[src/rtl/jtkunio_paldma_if.sv]
// Bus bundle for jtkunio_paldma: CPU request, ROM fetch port, palette RAM write port and status.
// The master modport is the DMA engine; the slave modport is the system side (CPU, ROM, RAM).
interface jtkunio_paldma_if #(
  parameter int AW = 9
);
  logic              LVBL;
  logic              dma_cs;
  logic [7:0]        cpu_dout;
  logic [8+AW-1:0]   rom_addr;
  logic              rom_cs;
  logic              rom_ok;
  logic [7:0]        rom_data;
  logic              pal_we;
  logic [AW-1:0]     pal_addr;
  logic [7:0]        pal_din;
  logic              busy;
  logic              dma_irq;

  modport master (
    input  LVBL, dma_cs, cpu_dout, rom_ok, rom_data,
    output rom_addr, rom_cs, pal_we, pal_addr, pal_din, busy, dma_irq
  );

  modport slave (
    output LVBL, dma_cs, cpu_dout, rom_ok, rom_data,
    input  rom_addr, rom_cs, pal_we, pal_addr, pal_din, busy, dma_irq
  );
endinterface

[src/rtl/jtkunio_paldma.sv]
// Palette DMA: copies 2^AW bytes from ROM page {page, idx} into palette RAM, one byte at a time.
// Optional macro JTKUNIO_PALDMA_VBLANK_EN restricts fetches to vertical blank (LVBL low).
module jtkunio_paldma #(
  parameter int AW = 9
) (
  input  logic                 rst,
  input  logic                 clk,
  jtkunio_paldma_if.master     bus
);

  typedef enum logic [2:0] {IDLE, WAIT, FETCH, WRITE, DONE} state_t;

  state_t          st, st_nxt;
  logic [7:0]      page;
  logic [AW-1:0]   idx;
  logic [7:0]      pal_din;
  logic            fetch_arm;   // high from the second FETCH cycle on
  logic            last;
  logic            wait_go;
  logic            byte_ok;

  assign last    = &idx;
  assign byte_ok = fetch_arm & bus.rom_ok;

`ifdef JTKUNIO_PALDMA_VBLANK_EN
  assign wait_go = ~bus.LVBL;
`else
  assign wait_go = 1'b1;
`endif

  always_ff @(posedge clk) begin
    if (rst) st <= IDLE;
    else     st <= st_nxt;
  end

  always_comb begin
    st_nxt = st;
    case (st)
      IDLE:    if (bus.dma_cs) st_nxt = WAIT;
      WAIT:    if (wait_go)    st_nxt = FETCH;
      FETCH:   if (byte_ok)    st_nxt = WRITE;
      WRITE:   st_nxt = last ? DONE : WAIT;
      DONE:    st_nxt = IDLE;
      default: st_nxt = IDLE;
    endcase
  end

  // A stale rom_ok left over from the previous byte is masked by fetch_arm
  always_ff @(posedge clk) begin
    if (rst) begin
      page      <= 8'd0;
      idx       <= '0;
      pal_din   <= 8'd0;
      fetch_arm <= 1'b0;
    end else begin
      fetch_arm <= (st == FETCH);
      case (st)
        IDLE: if (bus.dma_cs) begin
          page <= bus.cpu_dout;
          idx  <= '0;
        end
        FETCH: if (byte_ok) pal_din <= bus.rom_data;
        WRITE: if (!last)   idx <= idx + 1'b1;
        default: ;
      endcase
    end
  end

  assign bus.rom_addr = {page, idx};
  assign bus.rom_cs   = (st == FETCH);
  assign bus.pal_we   = (st == WRITE);
  assign bus.pal_addr = idx;
  assign bus.pal_din  = pal_din;
  assign bus.busy     = (st == WAIT) || (st == FETCH) || (st == WRITE);
  assign bus.dma_irq  = (st == DONE);

endmodule

[src/flat_wrapper.sv]
// flat-port wrapper written by rule: the top's interface ports become plain ports
module jtkunio_paldma_flat 
#(
  parameter int AW = 9
)
  (rst, clk, bus_LVBL, bus_dma_cs, bus_cpu_dout, bus_rom_ok, bus_rom_data, bus_rom_addr, bus_rom_cs, bus_pal_we, bus_pal_addr, bus_pal_din, bus_busy, bus_dma_irq);
  jtkunio_paldma_if #(.AW(AW)) bus_i ();
  input  logic rst;
  input  logic clk;
  input wire logic [$bits(bus_i.LVBL)-1:0] bus_LVBL;
  input wire logic [$bits(bus_i.dma_cs)-1:0] bus_dma_cs;
  input wire logic [$bits(bus_i.cpu_dout)-1:0] bus_cpu_dout;
  input wire logic [$bits(bus_i.rom_ok)-1:0] bus_rom_ok;
  input wire logic [$bits(bus_i.rom_data)-1:0] bus_rom_data;
  output wire logic [$bits(bus_i.rom_addr)-1:0] bus_rom_addr;
  output wire logic [$bits(bus_i.rom_cs)-1:0] bus_rom_cs;
  output wire logic [$bits(bus_i.pal_we)-1:0] bus_pal_we;
  output wire logic [$bits(bus_i.pal_addr)-1:0] bus_pal_addr;
  output wire logic [$bits(bus_i.pal_din)-1:0] bus_pal_din;
  output wire logic [$bits(bus_i.busy)-1:0] bus_busy;
  output wire logic [$bits(bus_i.dma_irq)-1:0] bus_dma_irq;
  assign bus_i.LVBL = bus_LVBL;
  assign bus_i.dma_cs = bus_dma_cs;
  assign bus_i.cpu_dout = bus_cpu_dout;
  assign bus_i.rom_ok = bus_rom_ok;
  assign bus_i.rom_data = bus_rom_data;
  assign bus_rom_addr = bus_i.rom_addr;
  assign bus_rom_cs = bus_i.rom_cs;
  assign bus_pal_we = bus_i.pal_we;
  assign bus_pal_addr = bus_i.pal_addr;
  assign bus_pal_din = bus_i.pal_din;
  assign bus_busy = bus_i.busy;
  assign bus_dma_irq = bus_i.dma_irq;
  jtkunio_paldma #(.AW(AW)) u_core (.rst(rst), .clk(clk), .bus(bus_i));
endmodule
[config.mk]
export PLATFORM = ihp-sg13g2
export DESIGN_NAME = jtkunio_paldma_flat
export DESIGN_NICKNAME = d
export VERILOG_FILES = /design/src/rtl/jtkunio_paldma_if.sv /design/src/rtl/jtkunio_paldma.sv /design/src/flat_wrapper.sv
export SDC_FILE = /design/constraint.sdc
export NUM_CORES = 1
export LEC_CHECK = 0
export BUFFER_PORTS_ARGS = -buffer_cell sg13g2_buf_2
export CORE_MARGIN = 24
export CORE_UTILIZATION = 35
export CTS_CLUSTER_SIZE = 6
export DETAILED_ROUTE_END_ITERATION = 10
export SLEW_MARGIN = 25
export SYNTH_ARGS = -nofsm -noshare
export SYNTH_HDL_FRONTEND = slang
export SYNTH_SLANG_ARGS = --single-unit
[constraint.sdc]
create_clock -name clk -period 1.1 [get_ports clk]
set_clock_uncertainty 0.1 [all_clocks]
set_input_delay 0.22 -clock clk [delete_from_list [all_inputs] [get_ports clk]]
set_output_delay 0.22 -clock clk [all_outputs]
set_load 0.02 [all_outputs]
Yosys cells after proc, flatten, opt, wreduce, memory -nomap -nowiden
Index checks and enable logic that the tools add are counted.
{ "classes": {"eq_ne": 7, "n_reduce_logical": 9, "n_addsub": 1, "bitwise": 1, "n_mux": 7} }
{ "ops": {"columns": ["cell", "count"], "rows": [
  ["2-to-1 mux 9 bit", 2],
  ["case mux 9 bit (2 select lines)", 1],
  ["case mux 3 bit (4 select lines)", 1],
  ["adder 9 x 1 -> 9 bit (second input constant)", 1],
  ["2-to-1 mux 3 bit", 3],
  ["AND reduction 9 bit", 1],
  ["== test 3 x 2 -> 1 bit (second input constant)", 2],
  ["AND reduction 2 bit", 3],
  ["!= test 2 bit (second input constant)", 2],
  ["== test 3 x 1 -> 1 bit (second input constant)", 1],
  ["== test 3 bit (second input constant)", 1],
  ["logical NOT 3 bit", 1],
  ["AND reduction 3 bit", 1],
  ["logical OR 1 bit", 2],
  ["!= test 2 x 1 -> 1 bit (second input constant)", 1],
  ["nonzero test 2 bit", 1],
  ["bitwise AND 1 bit", 1]
]} }
{ "word_totals": {"elab_cells": 30, "out_inout_bits": 38, "inputBits": 21, "reg_bits": 29} }

Logic depth before layout (Yosys ltp)
Gate-level depths: netlist (run 1).
{ "depth": {"word_depth": 3, "mapped_depth": 5, "mapped_depth_nobuf": 4} }

Least setup slack after synthesis (run 1)
Ideal clock, no wire load.
{ "synth_timing": {"path_kind": "register -> register", "from": "register u_core.idx[1] (netlist: u_core.bus.pal_addr[1])", "to": "register u_core.idx[2] (netlist: u_core.bus.pal_addr[2])", "setup_time_ns": 0.138, "path_stages_with_launch": 5, "path_slack_ns": -0.038, "synth_period_minus_slack_ns": 1.138, "required_ns": 0.862, "n_path_buf": 0, "arrival_ns": 0.900, "cell_sequence": "dfrbpq_1 nand4_1 nand3b_1 a21o_1 a221oi_1"} }
{ "synth_between": {"elab_chain_cells": 3, "elab_cells_between_ends": 6, "cone_classes": "1 x add/sub; 1 x eq/ne; 2 x mux; 2 x reduce/logical"} }
{ "synth_lines": {"columns": ["item", "line", "text"], "rows": [
  ["from (decl)", "jtkunio_paldma.sv:15", "logic [AW-1:0] idx;"],
  ["from (signal assigned)", "jtkunio_paldma.sv:63", "WRITE: if (!last) idx <= idx + 1'b1;"],
  ["adder 9 x 1 -> 9 bit / AND reduction 9 bit (equally long branches)", "jtkunio_paldma.sv:63, jtkunio_paldma.sv:22", null],
  ["2-to-1 mux 9 bit / != test 2 bit (equally long branches)", null, null],
  ["case mux 9 bit (2 select lines) / AND reduction 3 bit (equally long branches)", null, null]
]} }
Parallel ways exist; a longest one is shown, timed or not. The select of a mux whose other input is x is not followed.
A chain may end at the register's enable or synchronous reset.

Final worst setup path (run 1)
{ "layout_timing": {"from": "register u_core.st[2]", "to": "output port bus_pal_we"} }
{ "layout_between": {"elab_chain_cells": 1} }
{ "layout_lines": {"columns": ["item", "line", "text"], "rows": [
  ["from (decl)", "jtkunio_paldma.sv:13", "state_t st, st_nxt;"],
  ["from (signal assigned)", "jtkunio_paldma.sv:33", "else st <= st_nxt;"],
  ["== test 3 x 2 -> 1 bit", "jtkunio_paldma.sv:71", "assign bus.pal_we = (st == WRITE);"],
  ["to (decl)", "flat_wrapper.sv:17", "output wire logic [$bits(bus_i.pal_we)-1:0] bus_pal_we;"]
]} }
No other way between the ends.

==> run_results.csv, run 1 <==
group,metric,value,unit
timing,finalSetupViolations,0,
critical_path,start_kind,"flip-flop",
worst_hold_path,holdPathStages,2,
drt,via_count,1306,
critical_path,reg2reg_slack,30,ps
layout,diodes,0,
pwr,irDropWorstVdd,3.37,mV
yosys,post_synth_num_cell_types,24,
die,floorplan.rows,22,
critical_path,r2r-end,"u_core.st[2]$_SDFFE_PP0P_",
layout,nets,292,
clock_network,htreeDepth,3,
timing,tightest_slew,159,ps
drt,wl,5960,um
timing,fin_tns_setup,0,ps
timing,drv_fanout,0,
place,gp_congestion,0.544,
worst_hold_path,hold_class,"in2reg",
critical_path,cp_cell_sequence,"nand3b_1 > buf_8 > inv_8 > buf_16",
layout,nFillCells,420,
clock_network,insertion_delay,220,ps
clock_network,numCtsBuffers,9,
job,cap_violations,0,
critical_path,crit_fanout,6,
clock_network,cts.path.max_buffers,2,
worst_hold_path,hold_path_end,"u_core.bus.pal_addr[8]$_SDFFE_PP0P_",
outcome,status,"complete, no violations",
timing,finalHoldViolCount,0,
place,io_buffers,57,
drt,drtIter0Drc,57,
timing,fmax,0.918,GHz
clock_network,cts_tree,"built",
drt,route.metal4.wl,83,um
grt,grt_pass1_wl,8730,um
critical_path,r2r_start,"u_core.st[2]$_SDFFE_PP0P_",
layout,finalCoreUtilization,54.3,%
timing,period_needed,1090,ps
grt,grt_pass1_vias,1333,
worst_hold_path,hold_start,"rst",
critical_path,worstSetupEndpointType,"output pin",
grt,grt_max_degree,9,
yosys,synthesis.area,2610,um^2
die,die_x,134,um
pwr,finalPower,2.39,mW
die,die_area,18100,um^2
yosys,syn_avg_cell_area,16.9,um^2
die,die_h,134,um
place,dp_hpwl,4780,um
drt,metal2_length,3410,um
drt,ant_nets,0,
critical_path,r2r_cells,6,
clock_network,clock_sinks,29,
yosys,ys.flop_type,"dfrbpq_1",
pwr,pwr_density_cell,613,nW/um^2
yosys,ys_seq_area_share,54.3,%
timing,fin_crit_sh,99.0,%
grt,antenna_found_initial,0,
die,initial_core_util,36.4,%
layout,area_delta_synth_final,49.3,%
layout,ff_latch_area,1430,um^2
drt,wl_per_cell,21.6,um
grt,grt_usage,4.57,%
layout,drive_above_1_share,33.7,%
critical_path,crit_type,"reg2out",
clock_network,cts.clk_slew.worst_paths,40,ps
drt,drc,0,
critical_path,max_stage_delay,200,ps
layout,layout_commonest_cell,"buf_2",
timing,drv_slew,0,
die,core,7190,um^2
layout,multi_input_area,1090,um^2
yosys,synthCells,155,
critical_path,crit_arrival,770,ps
critical_path,required,780,ps
yosys,ys_warn_count,1,
die,io_pins,59,
die,well_tap_count,0,
timing,rsz0062_at_grt,"yes",
yosys,ys_ff_latch,29,
drt,viasPerCell,4.73,
pwr,p_leak,226,nW
critical_path,worst_path_max_delay_cell,"dfrbpq_2",
drt,dr.pass1.iters,4,
timing,maxSlewHeadroom,93.6,%
clock_network,root_buffer,"buf_4",
layout,final_cell_mix,"buf_2 (57), tiehi (29), buf_1 (28)",
drt,wl_metal3,2460,um
grt,gr-total-overflow,0,
[worst max-delay path: cells and delay by family (launching register included)]
family                 cells  cell delay (ps)
buffers and inverters      3              210
DFF                        1              200
and+or+nand+nor            1              140
[cell usage after synthesis, drive strengths merged, types with 2 or more instances]
library cell | instances | area, um^2
mux2 | 10 | 181
and2 | 14 | 127
nor2b | 4 | 36.3
nand2 | 26 | 189
inv | 4 | 21.8
dfrbpq | 29 | 1420
nand3 | 7 | 63.5
buf | 15 | 120
a21o | 2 | 25.4
and4 | 2 | 29.0
and3 | 2 | 25.4
nor2 | 8 | 58.1
xnor2 | 2 | 29.0
o21ai | 4 | 36.3
nand3b | 2 | 25.4
a21oi | 12 | 109
nor3 | 6 | 54.4
nand4 | 2 | 21.8
[registers in the layout (all words and copies together) (netlist names)]
name / flops
u_core.st: 3
u_core.bus.pal_addr: 9
u_core.bus.pal_din: 8
u_core.fetch_arm: 1
u_core.page: 8
[layout make-up]
type	instances	area share (%)
clock buffer	13	4.09
clock inverter	3	0.418
inverter	4	0.883
multi-input combinational	106	27.8
sequential	29	36.7
tie	29	5.39
timing repair buffer	92	24.8
[worst max path at each step]
stage                     cells past startpoint  slack [ps]                                   to                                start
after floorplan                               4           5  u_core.bus.pal_addr[2]$_SDFFE_PP0P_  u_core.bus.pal_addr[2]$_SDFFE_PP0P_
after global placement                        5          30  u_core.bus.pal_addr[6]$_SDFFE_PP0P_            u_core.st[1]$_SDFFE_PP0P_
after detailed placement                      5          20  u_core.bus.pal_addr[6]$_SDFFE_PP0P_            u_core.st[2]$_SDFFE_PP0P_
after CTS                                     4          -9                           bus_pal_we            u_core.st[2]$_SDFFE_PP0P_
after global routing                          4         -40                          bus_dma_irq            u_core.st[0]$_SDFFE_PP0P_
final                                         4          10                           bus_pal_we            u_core.st[2]$_SDFFE_PP0P_
[routing by layer]
metal / part of all wire, % / global-route usage [%]
Metal4: 1.4 / 0.0778
Metal2: 57 / 11.6
Metal5: 0 / 0
Metal3: 41 / 7.12
[logic make-up after synthesis]
kind of cell	count (synthesis)	synth area share, %
mux	10	6.94
buf+inv	19	5.41
xor+xnor	2	1.11
compound gates	20	7.49
simple gates	74	24.4
flops	29	54.3
other cells	1	0.278
[report_power, final]
| part | internal [mW] | switching (mW) |
|---|---|---|
| combinational | 0.139 | 0.142 |
| sequential | 1.48 | 0.0168 |
| clock | 0.347 | 0.267 |
| total | 1.97 | 0.426 |
[through the flow]
| stage | area [um^2] | std cells | hold WS [ps] | worst slack, ps |
|---|---|---|---|---|
| floorplan | 2820 | 183 | 176 | 5.46 |
| global placement | 3470 | 251 | 187 | 33.7 |
| detailed placement | 3470 | 251 | 193 | 22.0 |
| CTS | 3770 | 269 | 59.0 | -9.18 |
| global route | 3900 | 276 | 44.9 | -36.0 |
| finish | 3900 | 276 | 54.1 | 10.8 |
[timing repair]
item | 4_1_cts | 5_1_grt
pin swaps | 5 | 9
setup buffers | 3 | 7
endpoints found under the setup margin | 4 | 26
gates resized for setup | 19 | 8
gates cloned | 0 | 0
hold endpoints to repair | 0 | 0
hold buffers | 0 | 0
No activity file was read; power rests on OpenSTA's default activity.
==> inputs of run 2 (changes only) <==
Settings changed: CTS_CLUSTER_SIZE 6 to 5, SETUP_SLACK_MARGIN set to 0.05.
==> run 2 against run 1 <==
  * The run now ends with setup timing unresolved
  * Sequential cell count unchanged
  * Clock-buffer cell count unchanged
  * Register-to-register slack worse by 60 ps
  * First-iteration DRC count up 79%
  * Via count up 0.69%
  * Final cell count up 1.1%
  * Fmax down 4.3%
  * Clock power up 2%
  * Sequential share of layout area up 0.20 points
  * Die area unchanged
  * Critical endpoint is now bus_dma_irq
==> run_results.csv, run 2 (same netlist as run 1, synthesis figures left out) <==
group,metric,value,unit
clock_network,root_buffer,"buf_4",
worst_hold_path,holdPathStages,2,
die,die_area,18100,um^2
drt,dr.pass1.iters,4,
layout,drive_above_1_share,35.5,%
grt,grt_max_degree,9,
pwr,power.internal,1.96,mW
critical_path,r2r_cells,7,
critical_path,cpMostUsedCell,"buf_8",
pwr,p_sw,0.439,mW
die,floorplan.rows,22,
worst_hold_path,hold_class,"in2reg",
die,initial_core_util,36.4,%
critical_path,start_kind,"flip-flop",
die,io_pins,59,
place,postPlaceCellArea,3450,um^2
drt,drc,0,
layout,nets,295,
place,dp_hpwl,4580,um
timing,maxSlewHeadroom,94.3,%
layout,area_delta_synth_final,48.7,%
grt,gr-total-overflow,0,
clock_network,insertion_delay,220,ps
grt,antenna_found_initial,0,
critical_path,max_stage_delay,200,ps
timing,fin_ws,-38.6,ps
critical_path,crit_arrival,820,ps
drt,viasPerCell,4.71,
drt,drtIter0Drc,102,
critical_path,required,780,ps
job,cap_violations,0,
grt,grt_pass1_vias,1380,
critical_path,path_buf_inv,3,
die,core,7190,um^2
grt,grt_pass1_wl,8850,um
clock_network,numCtsBuffers,9,
timing,period_needed,1140,ps
clock_network,hold_buffers,0,
critical_path,crit_fanout,3,
die,die_h,134,um
drt,wl,5960,um
clock_network,cts.path.max_buffers,2,
timing,finalHoldViolCount,0,
critical_path,worst_path_max_delay_cell,"dfrbpq_2",
layout,layout_commonest_cell,"buf_2",
timing,fin_tns_setup,-81.6,ps
pwr,seqPwrFrac,62.3,%
clock_network,cts_tree,"built",
critical_path,cp_top_family,"buffers and inverters",
timing,fmax,0.878,GHz
critical_path,r2r_start,"u_core.st[2]$_SDFFE_PP0P_",
timing,fin_crit_sh,104,%
die,well_tap_count,0,
layout,diodes,0,
pwr,power_frac_clock,26.1,%
pwr,pwr_density_cell,617,nW/um^2
pwr,finalPower,2.40,mW
critical_path,cp.depth,5,
drt,via_count,1315,
outcome,violations,"setup timing",
pwr,p_leak,226,nW
timing,drv_slew,0,
layout,final_cell_mix,"buf_2 (63), tiehi (29), buf_1 (27)",
worst_hold_path,hold_start,"rst",
pwr,switching_share,18.3,%
critical_path,crit_type,"reg2out",
layout,largest_register_ffs,9,
critical_path,cp_cell_sequence,"buf_8 > nor2_2 > buf_2 > and2_1 > buf_8",
pwr,p_comb_share,11.6,%
timing,finalSetupViolations,4,
outcome,status,"finished, violations left",
critical_path,worstSetupEndpointType,"output pin",
drt,ant_nets,0,
timing,rsz0062_at_grt,"yes",
drt,wl_per_cell,21.4,um
grt,grt_usage,4.59,%
timing,tightest_slew,143,ps
clock_network,htreeDepth,3,
place,gp_congestion,0.544,
place,io_buffers,57,
timing,drv_fanout,0,
clock_network,cts.clk_slew.worst_paths,40,ps
layout,post-route-cell-area,3890,um^2
pwr,irDropWorstVdd,4.03,mV
die,die_x,134,um
critical_path,cp-startpoint,"u_core.st[0]$_SDFFE_PP0P_",
clock_network,clock_sinks,29,
run 2: cell count changes in the layout (fill, tap and decap cells not counted), sizes merged:
cell	before	now
buf	105	108
run 2: worst paths after layout:
check,endpoint,slack [ps]
worst max-delay path,bus_dma_irq,-40
worst min register to register,u_core.page[4]$_SDFFE_PP0P_,200
worst max register to register,u_core.bus.pal_addr[2]$_SDFFE_PP0P_,-30
worst min-delay path,u_core.bus.pal_addr[3]$_SDFFE_PP0P_,50
run 2: final cells by class:
| type | count | area, um^2 |
|---|---|---|
| Fill cell | 428 | 3300 |
| Sequential cell | 29 | 1430 |
| Multi-Input combinational cell | 106 | 1090 |
| Timing Repair Buffer | 95 | 945 |
| Tie cell | 29 | 210 |
| Clock buffer | 13 | 160 |
| Inverter | 4 | 34.5 |
| Clock inverter | 3 | 16.3 |
run 2: per-layer routing:
layer	vias up	wire length (um)	GRT usage (%)
Metal1	750	-	-
Metal2	540	3330	11.6
Metal3	25	2500	7.26
Metal4	0	139	0
Metal5	-	0	0
run 2: worst reg2reg max path, stage by stage, from the launching register on:
cell      delay, ps
dfrbpq_2        200
nand3b_1        130
buf_8           120
inv_8            30
buf_1            70
buf_1            70
nand3_1         100
a221oi_1        150
run 2: power by group through the flow:
stage / Clock [mW] / Combinational, mW / Sequential (mW)
2_1_floorplan: 0 / 0.103 / 1.52
3_3_place_gp: 0 / 0.230 / 1.51
3_5_place_dp: 0 / 0.231 / 1.51
4_1_cts: 0.640 / 0.261 / 1.50
5_1_grt: 0.691 / 0.309 / 1.50
6_report: 0.627 / 0.279 / 1.49
run 2: what timing repair did:
action | in CTS | in global routing
endpoints found under the setup margin | 10 | 36
pin swaps | 6 | 7
endpoints found under the hold margin | 0 | 0
setup buffers | 3 | 11
resized for setup | 15 | 17
run 2: through the flow:
stage	hold slack [ps]	instances	util (%)	setup slack [ps]
after detailed placement	191	250	48.1	19.3
after floorplan	176	183	-	40.5
after global placement	185	250	48.1	22.8
final	48.6	279	54.1	-38.6
after global routing	38.3	279	54.1	-104
after CTS	41.5	269	52.0	-29.4
==> inputs of run 3 (changes only) <==
Settings changed: CELL_PAD_IN_SITES_DETAIL_PLACEMENT set to 2, CELL_PAD_IN_SITES_GLOBAL_PLACEMENT set to 2, CORE_UTILIZATION 35 to 31, PLACE_DENSITY_LB_ADDON set to 0.1.
Clock period 1.1 ns to 1.15 ns, I/O delays scaled along.
==> run 3 against run 2 <==
  * The flow now finishes without violations
  * Core utilization fell by 6.7 points
  * Design area fell by 2.8%
  * Worst hold slack improved by 24 ps
  * Largest cell class unchanged
  * Highest routed layer unchanged
==> run_results.csv, run 3 (same netlist as run 1, synthesis figures left out) <==
group,metric,value,unit
worst_hold_path,hold_class,"in2reg",
critical_path,crit_type,"reg2out",
drt,drtIter0Drc,81,
grt,grt_max_degree,9,
clock_network,cts.clk_slew.worst_paths,40,ps
layout,drive_above_1_share,33.3,%
grt,gr-total-overflow,0,
critical_path,r2r-end,"u_core.bus.pal_addr[5]$_SDFFE_PP0P_",
timing,period_needed,1120,ps
drt,wl_per_cell,26.2,um
critical_path,required,820,ps
clock_network,numCtsBuffers,9,
timing,drv_slew,0,
critical_path,r2r_start,"u_core.st[2]$_SDFFE_PP0P_",
critical_path,crit_fanout,4,
grt,grt_pass1_wl,10800,um
drt,drc,0,
layout,layout_commonest_cell,"buf_2",
critical_path,worstSetupEndpointType,"output pin",
timing,finalSetupViolations,0,
die,core,7970,um^2
timing,finalHoldViolCount,0,
drt,viasPerCell,4.91,
place,gp_congestion,0.534,
critical_path,max_stage_delay,210,ps
die,well_tap_count,0,
timing,drv_fanout,0,
clock_network,root_buffer,"buf_4",
pwr,pwr_density_cell,606,nW/um^2
critical_path,start_kind,"flip-flop",
place,dp_cells,245,
layout,ff_latch_area,1430,um^2
layout,area_delta_synth_final,44.5,%
clock_network,insertion_delay,220,ps
clock_network,htreeDepth,3,
die,floorplan.rows,23,
die,io_pins,59,
grt,antenna_found_initial,0,
clock_network,cts_tree,"built",
timing,tightest_slew,217,ps
job,cap_violations,0,
grt,grtUsagemetal4,0,%
die,die_x,140,um
grt,grt_use_metal2,13.8,%
critical_path,r2r_cells,6,
grt,grt_use_metal3,7.59,%
worst_hold_path,hold_start,"bus_cpu_dout[1]",
die,initial_core_util,32.8,%
clock_network,clock_sinks,29,
layout,nFillCells,554,
drt,dr.pass1.iters,3,
timing,fmax,0.893,GHz
drt,wl,7230,um
timing,fin_crit_sh,97.3,%
critical_path,crit_arrival,790,ps
pwr,irDropWorstVdd,4.33,mV
layout,final_cell_mix,"buf_2 (61), buf_1 (31), tiehi (29)",
worst_hold_path,hold_path_end,"u_core.page[1]$_SDFFE_PP0P_",
layout,diodes,0,
grt,grt_pass1_vias,1509,
clock_network,cts.path.max_buffers,2,
layout,nets,292,
grt,busiest_layer,"Metal2",
pwr,finalPower,2.29,mW
timing,rsz0062_at_grt,"yes",
layout,stdcell_count,276,
drt,ant_nets,0,
die,die_h,140,um
drt,via_count,1355,
outcome,status,"complete, no violations",
layout,multi_input_area,1100,um^2
die,die_area,19600,um^2
worst_hold_path,holdPathStages,3,
critical_path,reg2reg_slack,30,ps
pwr,p_leak,271,nW
place,dp_hpwl,5570,um
critical_path,cp_cell_sequence,"nor2_2 > buf_2 > and2_2 > buf_8",
critical_path,worst_path_max_delay_cell,"dfrbpq_2",
grt,grt_usage,5.16,%
place,io_buffers,57,
timing,maxSlewHeadroom,91.4,%
layout,largest_register_ffs,9,
run 3: per-layer routing:
| layer | wire length [um] | vias to the layer above |
|---|---|---|
| Metal5 | 0 | - |
| Metal4 | 9 | 0 |
| Metal3 | 3020 | 4 |
| Metal2 | 4200 | 605 |
| Metal1 | - | 746 |
run 3: timing repair:
action / in CTS / in global routing
hold buffers: 0 / 0
pin swaps: 3 / 11
hold endpoints to repair: 0 / 0
setup buffers: 9 / 6
resized for setup: 15 / 10
setup endpoints to repair: 13 / 22
run 3: layout make-up:
cell class | instances | share of cell area (%)
flip-flops and latches | 29 | 37.9
multi-input cells | 106 | 29.1
repair buffers | 92 | 22.1
tie cells | 29 | 5.57
clock buffers | 13 | 4.23
inverters | 4 | 0.720
clock inverters | 3 | 0.432
run 3: worst max-delay path by stage:
| stage | end | cells after the start | startpoint |
|---|---|---|---|
| 2_1_floorplan | u_core.bus.pal_addr[2]$_SDFFE_PP0P_ | 4 | u_core.bus.pal_addr[2]$_SDFFE_PP0P_ |
| 3_3_place_gp | u_core.st[2]$_SDFFE_PP0P_ | 4 | u_core.bus.pal_addr[3]$_SDFFE_PP0P_ |
| 3_5_place_dp | u_core.st[2]$_SDFFE_PP0P_ | 4 | u_core.bus.pal_addr[3]$_SDFFE_PP0P_ |
| 4_1_cts | bus_rom_cs | 3 | u_core.st[1]$_SDFFE_PP0P_ |
| 5_1_grt | u_core.bus.pal_addr[2]$_SDFFE_PP0P_ | 6 | u_core.st[2]$_SDFFE_PP0P_ |
| 6_report | bus_rom_cs | 4 | u_core.st[2]$_SDFFE_PP0P_ |
run 3: worst max-delay path, delay by kind of cell, from the launching register on:
kind	cells	cell delay, ps
buffers and inverters	2	170
DFF	1	210
and+or+nand+nor	2	190
run 3: through the flow:
step / utilization [%] / cell area (um^2) / setup WS (ps) / setup TNS (ps) / hold WS [ps]
final: 47.4 / 3780 / 30.6 / 0 / 72.8
after global placement: 42.3 / 3370 / 30.9 / 0 / 186
after CTS: 46.2 / 3680 / 9.10 / 0 / 66.3
after global routing: 47.4 / 3780 / -23.2 / -103 / 63.4
after detailed placement: 42.3 / 3370 / -43.1 / -84.7 / 192
after floorplan: - / 2820 / 55.5 / 0 / 182
run 3: report_power, final:
group	switching, mW	internal [mW]
clock	0.276	0.333
combinational	0.144	0.107
sequential	0.0148	1.41
total	0.435	1.85
